==> src/rtl/ex_mdu_if.sv <==
// Execute-stage multiply/divide unit bus: operation request from the
// pipeline, stall request back to it, and the HI/LO result registers.
interface ex_mdu_if #(
    parameter int W = 32
);
    logic [2:0]   op_i;
    logic [W-1:0] data1_i;
    logic [W-1:0] data2_i;
    logic         flush_i;
    logic         stall_req_o;
    logic [W-1:0] hi_o;
    logic [W-1:0] lo_o;
    logic         div_zero_o;

    modport master (
        output op_i, data1_i, data2_i, flush_i,
        input  stall_req_o, hi_o, lo_o, div_zero_o
    );

    modport slave (
        input  op_i, data1_i, data2_i, flush_i,
        output stall_req_o, hi_o, lo_o, div_zero_o
    );
endinterface

==> src/rtl/ex_mdu.sv <==
// EX-stage multiply/divide unit owning HI/LO.
// Single-cycle multiply and MTHI/MTLO; restoring radix-2 divider that
// stalls the pipeline for W+1 cycles and writes HI/LO on its DONE edge.
//
// state | meaning
// IDLE  | accepts a new op; MULT/MT* complete here, DIV/DIVU latch operands
// BUSY  | one restoring divide step per cycle, counter W down to 1
// DONE  | stall released; quotient/remainder (or div-by-zero result) written
module ex_mdu #(
    parameter int W = 32
) (
    input logic     clk,
    input logic     rst,
    ex_mdu_if.slave mdu
);
    localparam int CW = $clog2(W + 1);

    localparam logic [2:0] OP_MULT  = 3'b001;
    localparam logic [2:0] OP_MULTU = 3'b010;
    localparam logic [2:0] OP_DIV   = 3'b011;
    localparam logic [2:0] OP_DIVU  = 3'b100;
    localparam logic [2:0] OP_MTHI  = 3'b101;
    localparam logic [2:0] OP_MTLO  = 3'b110;

    typedef enum logic [1:0] {IDLE, BUSY, DONE} state_t;

    state_t        state;
    logic [W:0]    rem;      // partial remainder, one bit wider than operands
    logic [W-1:0]  dvd;      // dividend shifting out, quotient shifting in
    logic [W-1:0]  dvs;
    logic [CW-1:0] cnt;
    logic          neg_q;
    logic          neg_r;
    logic          dz;

    logic          div_start;
    logic          sign1;
    logic          sign2;
    logic [W-1:0]  mag1;
    logic [W-1:0]  mag2;
    logic [2*W-1:0] ext1;
    logic [2*W-1:0] ext2;
    logic [2*W-1:0] product;
    logic [W:0]    rem_sh;
    logic          fits;
    logic [W:0]    rem_nx;
    logic [W-1:0]  dvd_nx;
    logic [W-1:0]  q_res;
    logic [W-1:0]  r_res;

    // Operand conditioning, one restoring step, and result sign fix-up.
    always_comb begin
        div_start = (state == IDLE) && ((mdu.op_i == OP_DIV) || (mdu.op_i == OP_DIVU));

        sign1 = (mdu.op_i == OP_DIV) && mdu.data1_i[W-1];
        sign2 = (mdu.op_i == OP_DIV) && mdu.data2_i[W-1];
        mag1  = sign1 ? -mdu.data1_i : mdu.data1_i;
        mag2  = sign2 ? -mdu.data2_i : mdu.data2_i;

        if (mdu.op_i == OP_MULT) begin
            ext1 = {{W{mdu.data1_i[W-1]}}, mdu.data1_i};
            ext2 = {{W{mdu.data2_i[W-1]}}, mdu.data2_i};
        end else begin
            ext1 = {{W{1'b0}}, mdu.data1_i};
            ext2 = {{W{1'b0}}, mdu.data2_i};
        end
        product = ext1 * ext2;

        rem_sh = {rem[W-1:0], dvd[W-1]};
        fits   = rem_sh >= {1'b0, dvs};
        rem_nx = fits ? (rem_sh - {1'b0, dvs}) : rem_sh;
        dvd_nx = {dvd[W-2:0], fits};

        q_res = neg_q ? -dvd : dvd;
        r_res = neg_r ? -rem[W-1:0] : rem[W-1:0];
    end

    // Stall while a divide is being accepted or iterating; never during reset or flush.
    always_comb begin
        mdu.stall_req_o = !rst && !mdu.flush_i && ((state == BUSY) || div_start);
    end

    // Controller FSM with HI/LO and div-by-zero pulse as registered outputs.
    always_ff @(posedge clk) begin
        if (rst) begin
            state          <= IDLE;
            mdu.hi_o       <= '0;
            mdu.lo_o       <= '0;
            mdu.div_zero_o <= 1'b0;
            rem            <= '0;
            dvd            <= '0;
            dvs            <= '0;
            cnt            <= '0;
            neg_q          <= 1'b0;
            neg_r          <= 1'b0;
            dz             <= 1'b0;
        end else begin
            mdu.div_zero_o <= 1'b0;
            if (mdu.flush_i) begin
                state <= IDLE;
            end else begin
                case (state)
                    IDLE: begin
                        case (mdu.op_i)
                            OP_MULT, OP_MULTU: {mdu.hi_o, mdu.lo_o} <= product;
                            OP_MTHI:           mdu.hi_o <= mdu.data1_i;
                            OP_MTLO:           mdu.lo_o <= mdu.data1_i;
                            OP_DIV, OP_DIVU: begin
                                dvs   <= mag2;
                                rem   <= '0;
                                cnt   <= CW'(W);
                                neg_q <= sign1 ^ sign2;
                                neg_r <= sign1;
                                if (mdu.data2_i == '0) begin
                                    // raw dividend kept so HI can return it unchanged
                                    dvd   <= mdu.data1_i;
                                    dz    <= 1'b1;
                                    state <= DONE;
                                end else begin
                                    dvd   <= mag1;
                                    dz    <= 1'b0;
                                    state <= BUSY;
                                end
                            end
                            default: ;
                        endcase
                    end
                    BUSY: begin
                        rem <= rem_nx;
                        dvd <= dvd_nx;
                        cnt <= cnt - 1'b1;
                        if (cnt == CW'(1)) begin
                            state <= DONE;
                        end
                    end
                    DONE: begin
                        if (dz) begin
                            mdu.lo_o       <= '1;
                            mdu.hi_o       <= dvd;
                            mdu.div_zero_o <= 1'b1;
                        end else begin
                            mdu.lo_o <= q_res;
                            mdu.hi_o <= r_res;
                        end
                        state <= IDLE;
                    end
                    default: state <= IDLE;
                endcase
            end
        end
    end
endmodule

==> src/flat_wrapper.sv <==
// flat-port wrapper written by rule: the top's interface ports become plain ports
module ex_mdu_flat 
#(
    parameter int W = 32
)
  (clk, rst, mdu_op_i, mdu_data1_i, mdu_data2_i, mdu_flush_i, mdu_stall_req_o, mdu_hi_o, mdu_lo_o, mdu_div_zero_o);
  ex_mdu_if #(.W(W)) mdu_i ();
  input logic clk;
  input logic rst;
  input wire logic [$bits(mdu_i.op_i)-1:0] mdu_op_i;
  input wire logic [$bits(mdu_i.data1_i)-1:0] mdu_data1_i;
  input wire logic [$bits(mdu_i.data2_i)-1:0] mdu_data2_i;
  input wire logic [$bits(mdu_i.flush_i)-1:0] mdu_flush_i;
  output wire logic [$bits(mdu_i.stall_req_o)-1:0] mdu_stall_req_o;
  output wire logic [$bits(mdu_i.hi_o)-1:0] mdu_hi_o;
  output wire logic [$bits(mdu_i.lo_o)-1:0] mdu_lo_o;
  output wire logic [$bits(mdu_i.div_zero_o)-1:0] mdu_div_zero_o;
  assign mdu_i.op_i = mdu_op_i;
  assign mdu_i.data1_i = mdu_data1_i;
  assign mdu_i.data2_i = mdu_data2_i;
  assign mdu_i.flush_i = mdu_flush_i;
  assign mdu_stall_req_o = mdu_i.stall_req_o;
  assign mdu_hi_o = mdu_i.hi_o;
  assign mdu_lo_o = mdu_i.lo_o;
  assign mdu_div_zero_o = mdu_i.div_zero_o;
  ex_mdu #(.W(W)) u_core (.clk(clk), .rst(rst), .mdu(mdu_i));
endmodule
==> config.mk <==
export PLATFORM = ihp-sg13g2
export DESIGN_NAME = ex_mdu_flat
export DESIGN_NICKNAME = d
export VERILOG_FILES = /design/src/rtl/ex_mdu_if.sv /design/src/rtl/ex_mdu.sv /design/src/flat_wrapper.sv
export SDC_FILE = /design/constraint.sdc
export NUM_CORES = 2
export LEC_CHECK = 0
export BUFFER_PORTS_ARGS = -buffer_cell sg13g2_buf_1
export CAP_MARGIN = 20
export CORE_ASPECT_RATIO = 0.6
export CORE_MARGIN = 17
export CORE_UTILIZATION = 45
export DETAILED_ROUTE_END_ITERATION = 8
export PLACE_DENSITY = 0.7
export SLEW_MARGIN = 0
export SYNTH_ARGS = -nofsm -noshare
export SYNTH_HDL_FRONTEND = slang
export SYNTH_SLANG_ARGS = --single-unit
==> constraint.sdc <==
create_clock -name clk -period 16.2 [get_ports clk]
set_clock_uncertainty 0.1 [all_clocks]
set_input_delay 0 -clock clk [delete_from_list [all_inputs] [get_ports clk]]
set_output_delay 0 -clock clk [all_outputs]
set_load 0.01 [all_outputs]
# ---- Yosys cells after proc, flatten, opt, wreduce, memory -nomap -nowiden
# Cells that the tools add are included.
dict set report op_classes {
  bitwise 3
  reduce_logical 22
  addsub 6
  eq_ne 13
  multipliers 1
  n_mux 26
  magnitude_cmp 1
}
# cell count
set op_table {}
lappend op_table {{case mux 32 bit (2 select lines)} 6}
lappend op_table {{2-to-1 mux 32 bit} 10}
lappend op_table {{2-to-1 mux 64 bit} 2}
lappend op_table {{negation 32 bit} 4}
lappend op_table {{multiplier 64 x 64 -> 64 bit} 1}
lappend op_table {{greater-or-equal comparator 33 x 32 -> 1 bit} 1}
lappend op_table {{zero test 32 bit} 1}
lappend op_table {{subtractor 32 bit} 1}
lappend op_table {{case mux 6 bit (2 select lines)} 1}
lappend op_table {{AND reduction 3 bit} 4}
lappend op_table {{equality test 3 bit (second input constant)} 3}
lappend op_table {{equality test 3 x 2 -> 1 bit (second input constant)} 2}
lappend op_table {{equality test 6 x 1 -> 1 bit (second input constant)} 1}
lappend op_table {{2-to-1 mux 2 bit} 3}
lappend op_table {{2-to-1 mux 6 bit} 1}
lappend op_table {{inequality test 3 bit (second input constant)} 2}
lappend op_table {{OR reduction 2 bit} 3}
lappend op_table {{subtractor 6 x 1 -> 6 bit (second input constant)} 1}
lappend op_table {{logical AND 1 bit} 5}
lappend op_table {{inequality test 2 bit (second input constant)} 2}
lappend op_table {{case mux 2 bit (2 select lines)} 1}
lappend op_table {{nonzero test 2 bit} 2}
lappend op_table {{equality test 3 x 1 -> 1 bit (second input constant)} 1}
lappend op_table {{OR reduction 3 bit} 1}
lappend op_table {{9 further kinds} 13}
dict set report word_totals {
  out_inout_bits 66
  regBits 172
}

# ---- Longest topological paths before layout
dict set report logic_depth {
  ltp_word 6
  depth_mapped 59
  depth_no_buf 40
}

# ---- Worst setup path after synthesis
# OpenSTA, ideal clock, no wires.
dict set report synth_path {
  kind {in2reg}
  from {input port mdu_data2_i[2]}
  to {register u_core.mdu.hi_o[30] (netlist name)}
  slack_ns 10.480
  setup_time_ns 0.138
  path_stages 53
  arrival_time_ns 5.482
  t_required_ns 15.962
  path_cell_list {buf_8 buf_16 buf_8 buf_8 nand2_1 xor2_1 xnor2_1 buf_1 mux2_1 o21ai_1 a21oi_1 a22oi_1 buf_1 xnor2_1 mux2_1 xnor2_1 xor2_1 o21ai_1 [... 17 more ...] a21oi_2 o21ai_1 a21o_2 buf_8 a21oi_1 a21oi_2 o21ai_1 a22oi_1 o21ai_1 a21o_1 o21ai_1 buf_4 a221oi_1 buf_4 o21ai_1 a21oi_1 xnor2_1 a221oi_1}
}
dict set report synth_via {
  elab_chain_len 4
}
# item line_no
set synth_lines {}
lappend synth_lines {{from (decl)} flat_wrapper.sv:12} ;# input wire logic [$bits(mdu_i.data2_i)-1:0] mdu_data2_i;
lappend synth_lines {{2-to-1 mux 64 bit} ex_mdu.sv:60} ;# if (mdu.op_i == OP_MULT) begin
lappend synth_lines {{multiplier 64 x 64 -> 64 bit} ex_mdu.sv:67} ;# product = ext1 * ext2;
lappend synth_lines {{case mux 32 bit (2 select lines)} ex_mdu.sv:104} ;# case (mdu.op_i)
lappend synth_lines {{case mux 32 bit (2 select lines)} ex_mdu.sv:102} ;# case (state)
# Every way passes these cells.
# A chain may end at the register's enable or synchronous reset.

# ---- Worst setup path in the final report
dict set report layout_path {
  from {input port mdu_data1_i[2]}
  to {register u_core.mdu.hi_o[30] (netlist name)}
}
dict set report layout_via {
  elab_chain_len 4
}
# item line_no
set layout_lines {}
lappend layout_lines {{from (decl)} flat_wrapper.sv:11} ;# input wire logic [$bits(mdu_i.data1_i)-1:0] mdu_data1_i;
lappend layout_lines {{2-to-1 mux 64 bit} ex_mdu.sv:60}
lappend layout_lines {{multiplier 64 x 64 -> 64 bit} ex_mdu.sv:67}
lappend layout_lines {{case mux 32 bit (2 select lines)} ex_mdu.sv:104}
lappend layout_lines {{case mux 32 bit (2 select lines)} ex_mdu.sv:102}
# Every way passes these cells.

==> flow_summary_export.csv <==
group,metric,value,unit
outcome,status,"finished with violations",
outcome,violations,"max-fanout violations",
setup_path,cp_data_required_time,16.25,ns
final_layout,fin_cells,13428,
route,ant_nets,0,
clock_tree,cts_resized,0,
floorplan,start_util,45.4,%
clock_tree,cts_setup_buffers,0,
floorplan,fp.dieH,484,um
clock_tree,cts-root-buf,"buf_16",
floorplan,core-area,334000,um2
final_layout,syn2layout_area_growth,-5.85,%
floorplan,num_rows,118,
global_routing,antenna_found_initial,5,
final_layout,final_common_cell,"xnor2_1",
global_routing,first_global_vias,86234,
setup_path,endpoint_kind,"flip-flop",
global_routing,grt_pass1_wl,602000,um
sta,setup_tns,0,ns
synthesis,synth_ff_type,"dfrbpq_1",
placed_design,place_area,141000,um2
clock_tree,clkSinkCount,172,
sta,finalHoldViolations,0,
sta,fin_ws,7.98,ns
route,drt-initial-drc-count,5912,
placed_design,placed_cells,13366,
synthesis,synth.avg_cell_area,10.9,um2
route,first_pass_iters,5,
placed_design,io_buffers,135,
global_routing,grt_start_max_net_pins,17,
sta,fin_crit_sh,50.7,%
sta,maxSlewHeadroom,61.3,%
route,drc,0,
clock_tree,cts.reportedPaths.clkPinSlew,0.02,ns
synthesis,synthCells,13981,
route,viasPerCell,6.62,
setup_path,path_max_fanout,8,
clock_tree,cts_buffers,49,
setup_path,worstSetupPathType,"input port to flip-flop",
setup_path,cp_slowest_stage_delay,0.41,ns
clock_tree,clk_latency,0.30,ns
route,routed_wl,414000,um
floorplan,die_w,784,um
floorplan,num_io_pins,136,
sta,finalCriticalPeriod,8.22,ns
min_path,hp-start,"mdu_flush_i",
sta,max_freq,122,MHz
final_layout,final_nets,13488,
placed_design,gp_congestion,0.595,
route,vias,88837,
setup_path,cp-startpoint,"mdu_data1_i[2]",
floorplan,die-area,379000,um2
synthesis,yosys_warnings,1,
final_layout,finalInstanceArea,143000,um2
setup_path,regToRegStartpoint,"u_core.rem[0]",
setup_path,path_common_cell,"xnor2_1",
sta,drv_fanout,1,
placed_design,dp_hpwl,363000,um
flow_run,max_cap_violations,0,
clock_tree,cts_tree,"built",
final_layout,layout.area.seq,8430,um2
final_layout,layout_common_cells,"xnor2_1, nand2_1, o21ai_1",
route,avgRoutedWirePerCell,30.9,um
sta,rsz0062_at_grt,"false",
floorplan,taps,0,
final_layout,final_layout_size_suffix_gt1_share,0.923,%
global_routing,gr-total-overflow,0,
clock_tree,clock_path_buffers,3,
synthesis,synth.distinct_cells,40,
final_layout,n_antenna_cell,0,
clock_tree,htree_num_levels,5,
sta,setup_viol,0,
sta,tightest_slew,0.971,ns
final_layout,n_fill_cell,21915,
final_layout,multiInputGateArea,122000,um2
global_routing,grt_use_total,13.4,%
sta,drv_slew,0,
synthesis,synth_seq_cells,172,
min_path,min_path_type,"input port to flip-flop",
synthesis,synth_area,152000,um2
setup_path,cp-start-kind,"input port",
synthesis,ys_seq_area_share,5.55,%
placed_design,place_ws,8.08,ns
setup_path,crit_path_top_delay_cell,"a21oi_1",
setup_path,critPathArrivalTime,8.27,ns
[synth_stat cells, types with 236 or more instances]
cell	count	share of area [%]
o21ai_1	1357	8.1
a21oi_1	980	5.9
buf_2	258	1.5
nor2_1	1060	5.1
xnor2_1	2294	22
xor2_1	698	6.7
nor3_1	236	1.4
buf_8	242	3.8
or2_1	271	1.6
a22oi_1	343	2.5
inv_1	324	1.2
nand3_1	254	1.5
nand4_1	255	1.8
a21o_1	336	2.8
nand2_1	2206	11
and2_1	302	1.8
buf_1	1110	5.3
[stage by stage]
step	utilization [%]	hold slack [ns]
3_5_place_dp	42.1	0.135
5_1_grt	42.8	0.0603
6_report	42.8	0.0688
3_3_place_gp	42.1	0.136
2_1_floorplan	-	0.0673
4_1_cts	42.8	0.0336
[area by class of cell]
type | instances | share of cell area, %
inverters | 327 | 1.25
multi-input cells | 11676 | 85.2
repair buffers | 1020 | 5.18
flip-flops and latches | 172 | 5.89
tie cells | 172 | 0.873
clock inverters | 12 | 0.0457
clock buffers | 49 | 1.55
[flip-flops by register name, summed over array words and instances (netlist names)]
register / flops
u_core.cnt: 6
u_core.mdu.lo_o: 32
u_core.dz: 1
u_core.mdu.div_zero_o: 1
u_core.dvs: 32
u_core.state: 2
u_core.neg_q: 1
u_core.neg_r: 1
u_core.dvd: 32
u_core.rem: 32
u_core.mdu.hi_o: 32
[worst max-delay path, delay by kind of cell]
kind,cells,cell delay [ns]
AO/OA/AOI/OAI,17,2.64
XOR/XNOR,14,2.70
buffers and inverters,6,1.49
AND/OR/NAND/NOR,9,1.39
[cells by family (layout without fill, tap and decap cells)]
family | after synthesis | in the layout | synth area share [%]
other | 1 | 172 | 0.00478
DFF | 172 | 172 | 5.55
xor gates and xnor gates | 2992 | 2992 | 28.6
buffers and inverters | 2132 | 1408 | 14.2
muxes | 76 | 76 | 0.908
and+or+nand+nor | 5414 | 5414 | 29.8
AOI/OAI and AO/OA | 3194 | 3194 | 20.9
[routing by layer]
metal   routed length (um)  GRT usage (%)
Metal5               18000           1.95
Metal4               22100          0.468
Metal3              225000           27.4
Metal2              149000           23.1
[what timing repair did]
item                                   in CTS  in global routing
setup endpoints to repair                   0                  0
hold buffers                                1                  0
endpoints found under the hold margin       2                  0
[worst paths after layout]
check / end / slack (ns) / cells past startpoint
worst max-delay path: u_core.mdu.hi_o[30] / 7.98 / 46
worst max register to register: u_core.rem[14] / 9.82 / 42
worst min-delay path: u_core.state[0] / 0.07 / 4
worst min register to register: u_core.mdu.lo_o[10] / 0.20 / 2
Power is left out: the tool's default activity adds up to more than one toggle a clock period on the data nets, which glitch-free logic cannot reach.
